`src/rtl/qdiv.sv`:
```
// Sign-magnitude Q-format divider: restoring shift-subtract, one quotient bit per clock,
// with saturation on overflow and a single-edge shortcut for a zero divisor.
module qdiv #(
  parameter int Q = 15,
  parameter int N = 32
) (
  input  logic         clk,
  input  logic         rst,
  input  logic         start,
  input  logic [N-1:0] a,
  input  logic [N-1:0] b,
  output logic [N-1:0] q,
  output logic         busy,
  output logic         done,
  output logic         ovf,
  output logic         dbz
);

  localparam int W  = N - 1 + Q;
  localparam int CW = $clog2(W + 1);

  typedef enum logic [1:0] {
    IDLE,
    CALC,
    DONE
  } state_t;

  state_t state, state_next;

  logic [W-1:0]  work;
  logic [W-1:0]  work_next;
  logic [N-1:0]  rem;
  logic [N-1:0]  rem_next;
  logic [N-1:0]  rem_shift;
  logic [N-1:0]  rem_diff;
  logic [N-2:0]  divisor;
  logic [CW-1:0] cnt;
  logic          sign;
  logic          q_bit;
  logic          accept;
  logic          div_zero;
  logic          last;
  logic          ovf_final;
  logic [N-2:0]  mag_final;

  assign accept   = start && (state != CALC);
  assign div_zero = (b[N-2:0] == '0);
  assign last     = (state == CALC) && (cnt == '0);
  assign busy     = (state == CALC);
  assign done     = (state == DONE);

  // One restoring step; on the final step the saturated magnitude is taken straight from it
  always_comb begin
    rem_shift = {rem[N-2:0], work[W-1]};
    rem_diff  = rem_shift - {1'b0, divisor};
    q_bit     = (rem_shift >= {1'b0, divisor});
    rem_next  = q_bit ? rem_diff : rem_shift;
    work_next = {work[W-2:0], q_bit};
    ovf_final = |work_next[W-1:N-1];
    mag_final = ovf_final ? {(N-1){1'b1}} : work_next[N-2:0];
  end

  always_comb begin
    state_next = state;
    case (state)
      IDLE: begin
        if (start) state_next = div_zero ? DONE : CALC;
      end
      CALC: begin
        if (cnt == '0) state_next = DONE;
      end
      DONE: begin
        if (start) state_next = div_zero ? DONE : CALC;
        else       state_next = IDLE;
      end
      default: state_next = IDLE;
    endcase
  end

  always_ff @(posedge clk or posedge rst) begin
    if (rst) state <= IDLE;
    else     state <= state_next;
  end

  // The counter reloads on every accept, so an aborted or previous run leaves nothing behind
  always_ff @(posedge clk or posedge rst) begin
    if (rst) begin
      work    <= '0;
      rem     <= '0;
      divisor <= '0;
      cnt     <= '0;
      sign    <= 1'b0;
      q       <= '0;
      ovf     <= 1'b0;
      dbz     <= 1'b0;
    end else if (accept) begin
      sign    <= a[N-1] ^ b[N-1];
      divisor <= b[N-2:0];
      work    <= {a[N-2:0], {Q{1'b0}}};
      rem     <= '0;
      cnt     <= CW'(W - 1);
      if (div_zero) begin
        q   <= {a[N-1], {(N-1){1'b1}}};
        ovf <= 1'b1;
        dbz <= 1'b1;
      end
    end else if (state == CALC) begin
      work <= work_next;
      rem  <= rem_next;
      if (last) begin
        q   <= {sign & (|mag_final), mag_final};
        ovf <= ovf_final;
        dbz <= 1'b0;
      end else begin
        cnt <= cnt - CW'(1);
      end
    end
  end

endmodule

```
`config.mk`:
```
export PLATFORM = ihp-sg13g2
export DESIGN_NAME = qdiv
export DESIGN_NICKNAME = d
export VERILOG_FILES = /design/src/rtl/qdiv.sv
export SDC_FILE = /design/constraint.sdc
export NUM_CORES = 1
export LEC_CHECK = 0
export BUFFER_PORTS_ARGS = -buffer_cell sg13g2_buf_4
export CORE_ASPECT_RATIO = 2
export CORE_MARGIN = 20
export CORE_UTILIZATION = 53
export DETAILED_ROUTE_END_ITERATION = 6
export PLACE_DENSITY = 0.79
export REMOVE_ABC_BUFFERS = 1
export SLEW_MARGIN = 20
export SYNTH_ARGS = -nofsm -noshare
export SYNTH_HDL_FRONTEND = slang
export SYNTH_SLANG_ARGS = --single-unit
```
`constraint.sdc`:
```
create_clock -name clk -period 3 [get_ports clk]
set_clock_uncertainty 0.1 [all_clocks]
set_input_delay 0.3 -clock clk [delete_from_list [all_inputs] [get_ports clk]]
set_output_delay 0.3 -clock clk [all_outputs]
set_load 0.005 [all_outputs]
```
==> results of run 1 <==
[through the flow]
step                hold WS, ps  total power, uW  util (%)
floorplan                 162.3             5674         -
global placement          177.5             6341     59.69
detailed placement        181.1             6404     59.69
CTS                      0.1361             8726     65.48
global route              1.841             9171     65.65
finish                    12.53             8739     65.65
[registers in the layout (all words and copies together) (netlist names)]
register,cells
work,46
rem,31
state,2
q,32
sign,1
ovf,1
dbz,1
cnt,6
divisor,31
[worst max-delay path, cell delays in order (launching register included)]
cell	delay [ps]
sg13g2_dfrbpq_1	190
sg13g2_nor2b_2	100
sg13g2_o21ai_1	180
sg13g2_a221oi_1	210
sg13g2_or4_1	310
sg13g2_nand4_1	110
sg13g2_nand4_1	190
sg13g2_nand3_1	80
sg13g2_nand3_1	150
sg13g2_o21ai_1	170
sg13g2_buf_1	200
sg13g2_buf_1	230
sg13g2_buf_1	140
sg13g2_nand3_1	100
sg13g2_xor2_1	120
sg13g2_o21ai_1	90
[cells in the final DEF, fill, tap and decap left out, types with 2 or more instances in the layout]
cell	instances
sg13g2_inv_1	98
sg13g2_or4_1	13
sg13g2_a221oi_1	6
sg13g2_dfrbpq_1	151
sg13g2_nor3_1	17
sg13g2_buf_2	2
sg13g2_and2_1	15
sg13g2_nor2_1	40
sg13g2_a22oi_1	40
sg13g2_nor4_1	22
sg13g2_nand3_1	43
sg13g2_nand2_1	81
sg13g2_o21ai_1	129
sg13g2_and3_1	3
sg13g2_nand2b_1	24
sg13g2_nand3b_1	48
sg13g2_buf_1	98
sg13g2_dlygate4sd3_1	10
sg13g2_buf_16	16
sg13g2_nand4_1	14
sg13g2_and4_1	3
sg13g2_buf_4	102
sg13g2_a21o_1	12
sg13g2_xor2_1	26
sg13g2_mux2_1	25
sg13g2_a21oi_1	46
sg13g2_nor2b_1	47
sg13g2_or2_1	2
sg13g2_or3_1	9
sg13g2_buf_8	33
sg13g2_xnor2_1	26
[power breakdown]
part           internal (uW)  switching [uW]
sequential              3490             374
combinational           1120            1470
clock                   1590             699
total                   6190            2550
[final cells by class]
type,count,area [um2]
clock inverter,9,48.99
fill,1412,9896
multi-input combinational,693,7102
clock buffer,49,1504
sequential,151,7397
inverter,89,484.4
timing repair buffer,212,2373
[logic make-up after synthesis]
kind of cell           Yosys count
flip-flops                     151
XOR/XNOR                        52
AND/OR/NAND/NOR                383
buffers and inverters          170
AO/OA/AOI/OAI                  233
multiplexers                    25
[worst max-delay path by stage]
stage               start      end  slack (ps)  cells past startpoint
2_1_floorplan    state[0]    q[10]       -1580                      5
3_3_place_gp   divisor[0]  rem[16]         350                     15
3_5_place_dp   divisor[0]  rem[16]         250                     15
4_1_cts        divisor[0]  rem[16]         220                     15
5_1_grt        divisor[0]  rem[16]          30                     15
6_report       divisor[0]  rem[16]         200                     15
[metal layers]
metal | vias up | track usage [%]
Metal1 | 3973 | -
Metal2 | 3533 | 27.19
Metal3 | 255 | 12.66
Metal4 | 0 | 0.4429
Metal5 | - | 0
==> summary by stage, run 1 <==
Worst setup path
The terminus of the critical flop-to-flop path is rem[16]. The data required time of the critical path is 3140 ps. The startpoint of the lowest-slack register-to-register path is divisor[0]. The critical path in this run is classified as flip-flop to flip-flop. The critical path endpoint category is a flip-flop.

In this run the register-to-register setup slack is between 150 and 200 ps. The cell count of the worst reg-to-reg path is 15. The worst setup path is launched from a flip-flop.

The data arrival time of the worst path is a little under 3000 ps. In this run the worst path has a maximum fanout of 8.

Route
Wire segments on Metal4 add up to between 1500 and 2000 um in the final route. The average via count per standard cell is about 6.5. After detailed routing, the average wire length per cell comes to ~27 um.

The detail route stage leaves a number of antenna-violating nets equal to 0. The wire length reported by the detailed router is between 30000 and 40000 um. The initial detailed-routing violation count is approximately 430. The residual DRC count is 0.

The routed length on Metal3 is approximately 12000 um. The pre-antenna-repair detailed-routing pass consisted of 4 iterations. The routed length on Metal2 is approximately 19000 um. The total number of vias is ~7800.

The highest metal layer carrying signal wires in the routed design is Metal4.

GRT
The initial antenna violation count was 0. The total track usage is under 10%. The number of global-route vias before repair is roughly 7500. The maximum number of pins on one net before global-route repair is 17. The global-route wire length before repair is slightly above 50000 um. The global-route congestion overflow total is 0.

Synthesis
The area fraction in and, or, nand and nor cells after synthesis is between 20% and 30%. Multiplexer cells account for about 2.9% of the synthesized area. Counting distinct cell types in the post-synthesis netlist gives 31. After synthesis, the cell types taking the most area are sg13g2_dfrbpq_1 (47%), sg13g2_o21ai_1 (7.5%), sg13g2_nand3b_1 (3.9%), sg13g2_nand2_1 (3.8%), sg13g2_buf_1 (3.3%). After synthesis the cells add up to roughly 16000 um2.

The synthesized netlist devotes roughly 14% of its cell area to compound gates. By count the netlist is led by sg13g2_dfrbpq_1 (151), sg13g2_o21ai_1 (129), sg13g2_inv_1 (89). The synthesized design contains ~150 register bits.

The most used standard cell by instance count after synthesis is sg13g2_dfrbpq_1. The library cell occupying the most area in the post-synthesis netlist is sg13g2_dfrbpq_1. For this run, the number of Yosys warnings is 1. Synthesis produced a netlist whose cell count is 1014.

The xor and xnor fraction of the mapped netlist area is 4.835%. The dominant combinational cell family by area after synthesis is simple AND/OR/NAND/NOR gates. The share of synthesized area occupied by flip-flops and latches is a little under half. Averaged over all synthesized cells, the footprint is roughly 15 um2. The flip-flop cell with the highest count after synthesis is sg13g2_dfrbpq_1.

The area share of the largest cell type after synthesis is between 40% and 50%.

Finish
The number of nets at the end of the flow is around 1300. The synthesis-to-layout area growth is 21.12%. The antenna diode count is 0. The final non-filler cell area is roughly 19000 um2.

The share of final-layout standard cells stronger than drive strength 1 is 12.88%. The number of standard cells in the layout, taps in and fillers out is between 1000 and 1500.

Clocking
The count of instances resized after the clock tree is built is 0. The clock transition time at the flip-flop clock pins of the worst setup and hold paths is around 30 ps. Counting the buffers created by CTS gives between 40 and 50. The clock tree from TritonCTS is built. Counting every sink on the clock net gives between 150 and 200. The buffer levels on the longest clock path is 3. For the worst-skew pair, the clock arrives at the later sink with an insertion delay of between 300 and 400 ps.

Clock tree synthesis selected as its root buffer the cell sg13g2_buf_8. For this design, the CTS-stage hold fixing added 7 buffers. The number of buffers inserted to repair setup after CTS is 0.

The H-tree was split into 5 levels.

Floorplanning
The die covers 45620 um2. In this run the vertical extent of the chip is 282.7 um. The floorplan die width is ~160 um. The I/O pin count is about 100. The initial utilization of the core area, before any placement, comes to about 54%. The design received a total of 0 well taps at floorplan.

In this run the core area contains 63 standard-cell rows. In this run the standard cell core region covers 28810 um2.

Timing
In the finished design, the share of the clock period the worst path needs comes to roughly 93%. The number of max-fanout violations in the final report is 1. The transition time of the tightest slew-check pin is 411.2 ps. Setup repair after global routing left no endpoint under its margin. Measured against its own limit, the worst slew margin works out to about 84%.

Setup violations remaining at the end of the flow were counted as 0. The hold violation count in the final report was 0. Static timing analysis puts the maximum clock frequency at 356.6 MHz. Across all setup checks in the final design, the least slack found is 195.6 ps. The final count of pins violating max slew came to 0. The setup TNS is 0 ps. Subtracting the final worst setup slack from the clock period gives about 2800 ps.

Worst hold path
In this run the worst hold path is classified as input pin to flip-flop. The end point of the worst hold path is divisor[24]. Along the worst hold path, the cell count comes to 3. In this run the most critical hold path is launched from b[24].

Outcome
The run finished, with violations left. The final reports fail on max-fanout violations.

Power
The leakage power summed over all cells is between 0.7 and 0.8 uW. Dividing total power by cell area gives a power density of 462.1 nW/um2. The worst supply voltage drop on vdd is approximately 5800 uV.

Place
The minimum setup slack after placement is 247.8 ps. Summing all placed instances gives a cell area of approximately 17000 um2. Including well taps, the total number of placed cells is 1135.

The final estimated routing congestion in global placement is 0.5257. Input and output buffers added on the ports amount to slightly above 100. Detailed placement finished with a half-perimeter wire length of 25350 um.

Flow run
The count of maximum capacitance violations is 0.
Note: power is estimated with default switching activity, not from simulation.
==> run 2: changes to the inputs <==
Settings changed: ABC_AREA set to 1.
==> run 2 against run 1 <==
  * The run ends with max-fanout violations, negative setup slack unresolved
  * Synthesized cell count is 5.1% lower
  * Non-clock buffer count rose by 116
  * Die area decreased by 5.1%
  * Synthesized area down 6.3%
  * Largest cell class unchanged
==> summary by stage, run 2 <==
Worst setup path
The data required time of the critical path is roughly 3100 ps. For the worst setup path, the data arrival time is 3570 ps. The cell seen most often among critical-path stages is sg13g2_buf_1. The peak fanout along the critical path is 3. STA classifies the critical path startpoint as a flip-flop.

The highest-delay cell along the critical path is sg13g2_dfrbpq_2. The worst setup path is of the flip-flop to flip-flop kind. The biggest cell delay along the critical path is 200 ps. The worst setup path is captured at a flip-flop.

Timing
The final count of pins violating max slew came to 0. The post-layout minimum cycle time is 3423 ps. The setup TNS is -4715 ps. Setup repair after global routing could not meet its margin everywhere. The worst-case setup margin in the final layout is -422.6 ps. Based on the critical path, the design can be clocked at up to a little under 300 MHz. Across all hold checks on the routed design, the worst slack comes to between 10 and 15 ps.

The final-report setup violation count is 34. The final critical path takes up 114.1% of the cycle. The number of max-fanout violations in the final report is 1. The transition time of the tightest slew-check pin is about 340 ps. The worst slew slack as a fraction of its limit is roughly 86%. The hold violation count in the final report is 0.

Place
The post-detailed-placement half-perimeter wirelength is 21970 um. The final estimated routing congestion in global placement is approximately 0.52. The number of buffers added on ports is approximately 100.

Route
The first routing iteration left 517 violations. The count of nets left with antenna violations once routing finished came out at 0. The routed length per instance is about 25 um.

Dividing the detail-routed via count by the number of cells gives ~6.0. For this run, design rule violations remaining after detail routing come to 0. The routed design has 33160 um of wire. The detailed router placed just under 8000 vias in this run.

The number of optimization iterations in the first detailed-route pass is 5.

Clocking
The clock transition time at the flip-flop clock pins of the worst setup and hold paths is around 30 ps. The tree is rooted in a sg13g2_buf_8. The clock passes through at most 3 buffers.

TritonCTS built the clock tree. The total clock buffers created by CTS is 49. At the later pin of the worst-skew pair, clock insertion delay measures between 300 and 400 ps. The number of sinks on the clock net is about 150. The H-tree generated during clock tree synthesis spans 5 levels.

Synthesis
In the post-synthesis netlist, the biggest area contributors are sg13g2_dfrbpq_1 (51%), sg13g2_nand2_1 (12%), sg13g2_inv_1 (4.2%), sg13g2_o21ai_1 (4.1%), sg13g2_nand3_1 (3.2%). Counting flops and latches in the post-synthesis netlist gives roughly 150. The flip-flop cell with the highest count after synthesis is sg13g2_dfrbpq_1. The synthesized design spends more area on one cell type than any other, namely sg13g2_dfrbpq_1. Ranked by instance count, the synthesized netlist is headed by sg13g2_nand2_1 (238), sg13g2_dfrbpq_1 (151), sg13g2_inv_1 (112).

Among all cell types in the netlist, the one instantiated most often is sg13g2_nand2_1. After synthesis the cells add up to 14630 um2. The area share of the largest cell type after synthesis is roughly half. The synthesized area per cell is roughly 15 um2.

Of the synthesized area, sequential elements account for between 50% and 60%. The synthesized instance count is 962. For this run, the number of Yosys warnings is 1. The number of distinct library cells after synthesis is 29.

Floorplanning
The core region is 27010 um2. The die height is ~280 um. The tap cell count is 0.

The I/O pin count is around 100. The standard-cell row count is around 60. The effective utilization at floorplan is 54.19%.

The floorplan die width is 157.5 um. The die covers 43310 um2.

Finish
The library cell used most frequently in the layout, excluding fill and tap cells, is sg13g2_nand2_1. The footprint of the flip-flops and latches is approximately 7400 um2. The area of combinational cells with multiple inputs is ~6000 um2. The share of final-layout standard cells stronger than drive strength 1 is between 10% and 20%.

The synthesis-to-layout area growth is 31.64%. The number of nets at the end of the flow is 1365. The repair_antennas step left the layout with diodes totalling 0. In the layout the commonest cells are sg13g2_nand2_1 (235), sg13g2_buf_1 (183), sg13g2_dfrbpq_1 (148). Counting flops per register, the top entry is work. The largest registers in the layout are work x46, q x32. After filler insertion, the fill cell instance count of the layout stands at about 1200. The register with the most flip-flops in the layout has 46 of them.

Flow run
Across the run, the number of max-cap violations was 0.

Power
In this run the static leakage power is about 0.64 uW. The power per unit of standard cell area is between 500 and 600 nW/um2. The worst-case IR drop observed on VDD is just over 20000 uV.

GRT
Across every metal layer, demand over resource in global routing totals 10.13%. The first global-routing pass estimated about 50000 um of wire. For this run the aggregate overflow at the end of global routing stands at 0. The number of global-route vias before repair is 7500. Entering global routing, the biggest net connects 17 pins. The initial antenna violation count was 0.

Worst hold path
The min-delay analysis places its worst path in the category input pin to flip-flop.

Outcome
The checks that failed: max-fanout violations, negative setup slack. The run finished, with violations left.
-- run 2: kinds of logic after synthesis --
logic type / after synthesis / share of synthesized area (%)
AOI/OAI and AO/OA: 165 / 11.70
xor gates and xnor gates: 29 / 2.877
muxes: 16 / 1.984
DFF: 151 / 50.55
and+or+nand+nor: 443 / 24.59
buffers and inverters: 158 / 8.307
-- run 2: repair_timing --
action                                  in CTS  in global routing
hold buffers                                16                 11
setup buffers                               95                 37
endpoints found under the setup margin      28                 34
resized for setup                            2                 24
endpoints found under the hold margin       16                 11
pin swaps                                    1                 16
-- run 2: cell type report --
cell class	count	area share [%]
Timing Repair Buffer	328	18.79
Clock inverter	9	0.2543
Sequential cell	151	38.43
Clock buffer	49	7.808
Multi-Input combinational cell	653	31.37
Inverter	115	3.353
-- run 2: worst paths after layout --
| path | to | from | cells past startpoint | slack, ps |
|---|---|---|---|---|
| min | divisor[1] | b[1] | 3 | 10 |
| min in group asynchronous | divisor[12] | rst | 2 | 190 |
| max reg2reg | rem[16] | divisor[0] | 38 | -420 |
| min reg2reg | q[18] | q[18] | 2 | 190 |
| max | rem[16] | divisor[0] | 38 | -420 |
| max in group asynchronous | work[38] | rst | 6 | 1700 |
-- run 2: through the flow --
stage               worst slack, ps  instance area [um2]  power, uW  instances  utilization (%)
floorplan                    -416.9                14060       6642        919                -
global placement              46.22                16250       7415       1106            60.17
detailed placement           -38.55                16250       7506       1106            60.17
CTS                           6.491                18760      10280       1275            69.46
global route                 -635.5                19270      11610       1305            71.34
finish                       -422.6                19270      11010       1305            71.34
-- run 2: where the power goes --
part,switching (uW),internal (uW)
logic,2480,2100
registers,403,3740
clock network,703,1590
total,3590,7420
-- run 2: worst max-delay path: cells and delay by family, from the launching register on --
kind	cells	cell delay, ps
buf+inv	17	1350
xor+xnor	1	120
simple gates	17	1270
flops	1	200
compound gates	3	260
-- run 2: metal layers --
layer   GRT usage (%)  wire, um
Metal2          27.20     17660
Metal3          13.35     12290
Metal4          1.444      3171
Metal5              0        41
==> run 3: changes to the inputs <==
Settings changed: SKIP_LAST_GASP set to 1.
==> run 3 against run 2 <==
  * The run still ends with max-fanout violations, negative setup slack unresolved
  * Largest power group unchanged
  * Die area is the same
  * Power fell by 0.29%
  * Setup slack got worse by 9.5 ps
  * Critical path type unchanged
==> summary by stage, run 3 (same netlist as run 2, synthesis figures left out) <==
Outcome
The run finished, with violations left. The final reports fail on max-fanout violations, negative setup slack.

Timing
Once routing completed, OpenROAD measured the worst setup slack at -432.2 ps. The number of max-fanout violations in the final report is 1. Setup violations remaining at the end of the flow were counted as 34. The final count of pins violating max slew is 0.

Dividing the final minimum period by the clock period gives 114.4%. The worst slew slack as a fraction of its limit is between 80% and 90%. Based on the critical path, the design can be clocked at up to approximately 300 MHz.

The hold violation count in the final report is 0. The transition time of the tightest slew-check pin is ~340 ps. The post-layout minimum cycle time is between 3000 and 4000 ps. Setup repair after global routing could not meet its margin everywhere.

Finish
Of the cells placed in the final design, the portion with a size suffix greater than 1 is between 10% and 20%. The most common cell after layout, fill and taps aside is sg13g2_nand2_1. The repair_antennas step left the layout with diodes totalling 0. The finished cells cover just under 20000 um2. The synthesis-to-layout area growth is 31.44%. The end-of-flow core utilization is 71.23%. The number of nets at the end of the flow is approximately 1400.

The flip-flop count of the largest register after layout is 46. The top cell types in the final layout, fill and taps aside, are sg13g2_nand2_1 (237), sg13g2_buf_1 (184), sg13g2_dfrbpq_1 (148). More flip-flops sit in one register than any other, and that register is work. The largest registers in the layout are work x46, q x32.

Worst setup path
The critical path start-end classification is flip-flop to flip-flop. STA classifies the critical path startpoint as a flip-flop. The critical path endpoint category is a flip-flop. The reg2reg setup slack is -430 ps. The highest-delay cell along the critical path is sg13g2_dfrbpq_2. The cell seen most often among critical-path stages is sg13g2_buf_1.

Data arrives at the worst endpoint at approximately 3600 ps. The peak fanout along the critical path is 3. The data required time of the critical path is roughly 3100 ps. The biggest cell delay along the critical path is roughly 200 ps.

Clocking
Clock-pin slew was measured on the worst setup and hold paths at roughly 30 ps. Clock tree synthesis found a total of between 150 and 200 sinks. The clock passes through at most 3 buffers. The total clock buffers created by CTS is 49. The clock tree from TritonCTS is built.

The depth of the CTS H-tree is 5. The cell at the root of the clock tree is sg13g2_buf_8. Clock latency on the worst-skew pair, taken at its later pin, is about 370 ps.

Route
Detailed routing placed a total of 3116 um of wire on Metal4. Summing over every cut layer, the via total after detailed routing is about 7800. The wire length reported by the detailed router is ~33000 um. Once detail routing completed, the nets flagged for antenna violations numbered 0. In the detailed route, the total length drawn on Metal3 is approximately 12000 um. After detailed routing, the average wire length per cell comes to between 20 and 30 um.

Using the TritonRoute via totals, the vias-per-cell ratio works out to 5.972. After detailed routing, the number of remaining DRC violations is 0. The highest layer used for signal routing is Metal5.

For this run, the detailed router's first-pass iteration total came to 5. For this block, the initial DRC count from the detailed router was 510. The routed length on Metal2 is ~18000 um.

Place
The minimum setup slack after placement is -38.55 ps. The final estimated routing congestion in global placement is between 0.5 and 0.6. The number of buffers added on ports is approximately 100. The cell area reported after detailed placement is 16250 um2. After legalization and detailed placement, the total HPWL measured around 22000 um.

Floorplanning
The die footprint is between 40000 and 50000 um2. The I/O pin count is between 100 and 150. The flow inserted 0 tap cells. The effective utilization at floorplan is between 50% and 60%.

The placeable core region is 27010 um2. The floorplan has 61 rows. In this run the horizontal extent of the chip is 157.5 um. The die height is about 280 um.

Flow run
The tool flagged a number of max-cap violations equal to 0.

Power
The leakage power summed over all cells is around 0.65 uW. VDD sags by at most 18780 uV. For this design the ratio of total power to cell area is 570.5 nW/um2.

The overall power is ~11000 uW.

GRT
The global-route wire length before repair is ~50000 um. The maximum number of pins on one net before global-route repair is 17. The number of global-route vias before repair is 7500. The initial antenna violation count is 0. After global routing the overflow that remains totals 0. The total track usage is about 10%.

Worst hold path
The worst hold path belongs to the class input pin to flip-flop.
-- run 3: changes by cell type in the layout (fill, tap and decap cells not counted) --
cell	delta
sg13g2_nand2_2	-2
sg13g2_buf_1	+1
sg13g2_a21oi_2	-1
sg13g2_a21oi_1	+1
sg13g2_buf_8	-1
sg13g2_nand2_1	+2
-- run 3: per-layer routing --
metal,vias to the layer above,global-route usage (%)
Metal1,3930,-
Metal2,3451,27.20
Metal3,405,13.35
Metal4,7,1.444
Metal5,-,0
-- run 3: area by class of cell --
cell class,instances,area (um2)
Clock buffer,49,1504
Inverter,115,645.9
Fill cell,1201,7769
Sequential cell,151,7403
Clock inverter,9,48.99
Multi-Input combinational cell,653,6031
Timing Repair Buffer,328,3603
-- run 3: through the flow --
step                hold slack [ps]  setup TNS, ps  cells
finish                        12.11          -4966   1305
CTS                          0.2993         -3.848   1275
global route                 -3.678         -12860   1305
global placement              177.1              0   1106
floorplan                     167.5         -39360    919
detailed placement            187.4         -179.3   1106
-- run 3: final timing paths --
path	startpoint	end	depth (start not counted)
setup / recovery	divisor[0]	rem[16]	38
hold reg to reg	q[18]	q[18]	2
max in group asynchronous	rst	work[38]	6
hold / removal	b[1]	divisor[1]	3
min in group asynchronous	rst	divisor[12]	2
setup reg to reg	divisor[0]	rem[16]	38
-- run 3: timing repair --
action	in CTS	in global routing
resized for setup	1	19
endpoints found under the hold margin	16	11
pin swaps	1	16
endpoints found under the setup margin	28	34
hold buffers	16	11
setup buffers	95	37
-- run 3: worst max-delay path, delay by kind of cell (launching register included) --
family	cells	cell delay, ps
xor+xnor	1	120
simple gates	17	1300
compound gates	3	260
buf+inv	17	1330
flops	1	200
-- run 3: where the power goes --
part	switching (uW)	total [uW]	internal [uW]
Combinational	2470	4540	2070
Sequential	402	4140	3740
Clock	708	2300	1590
Total	3580	11000	7400
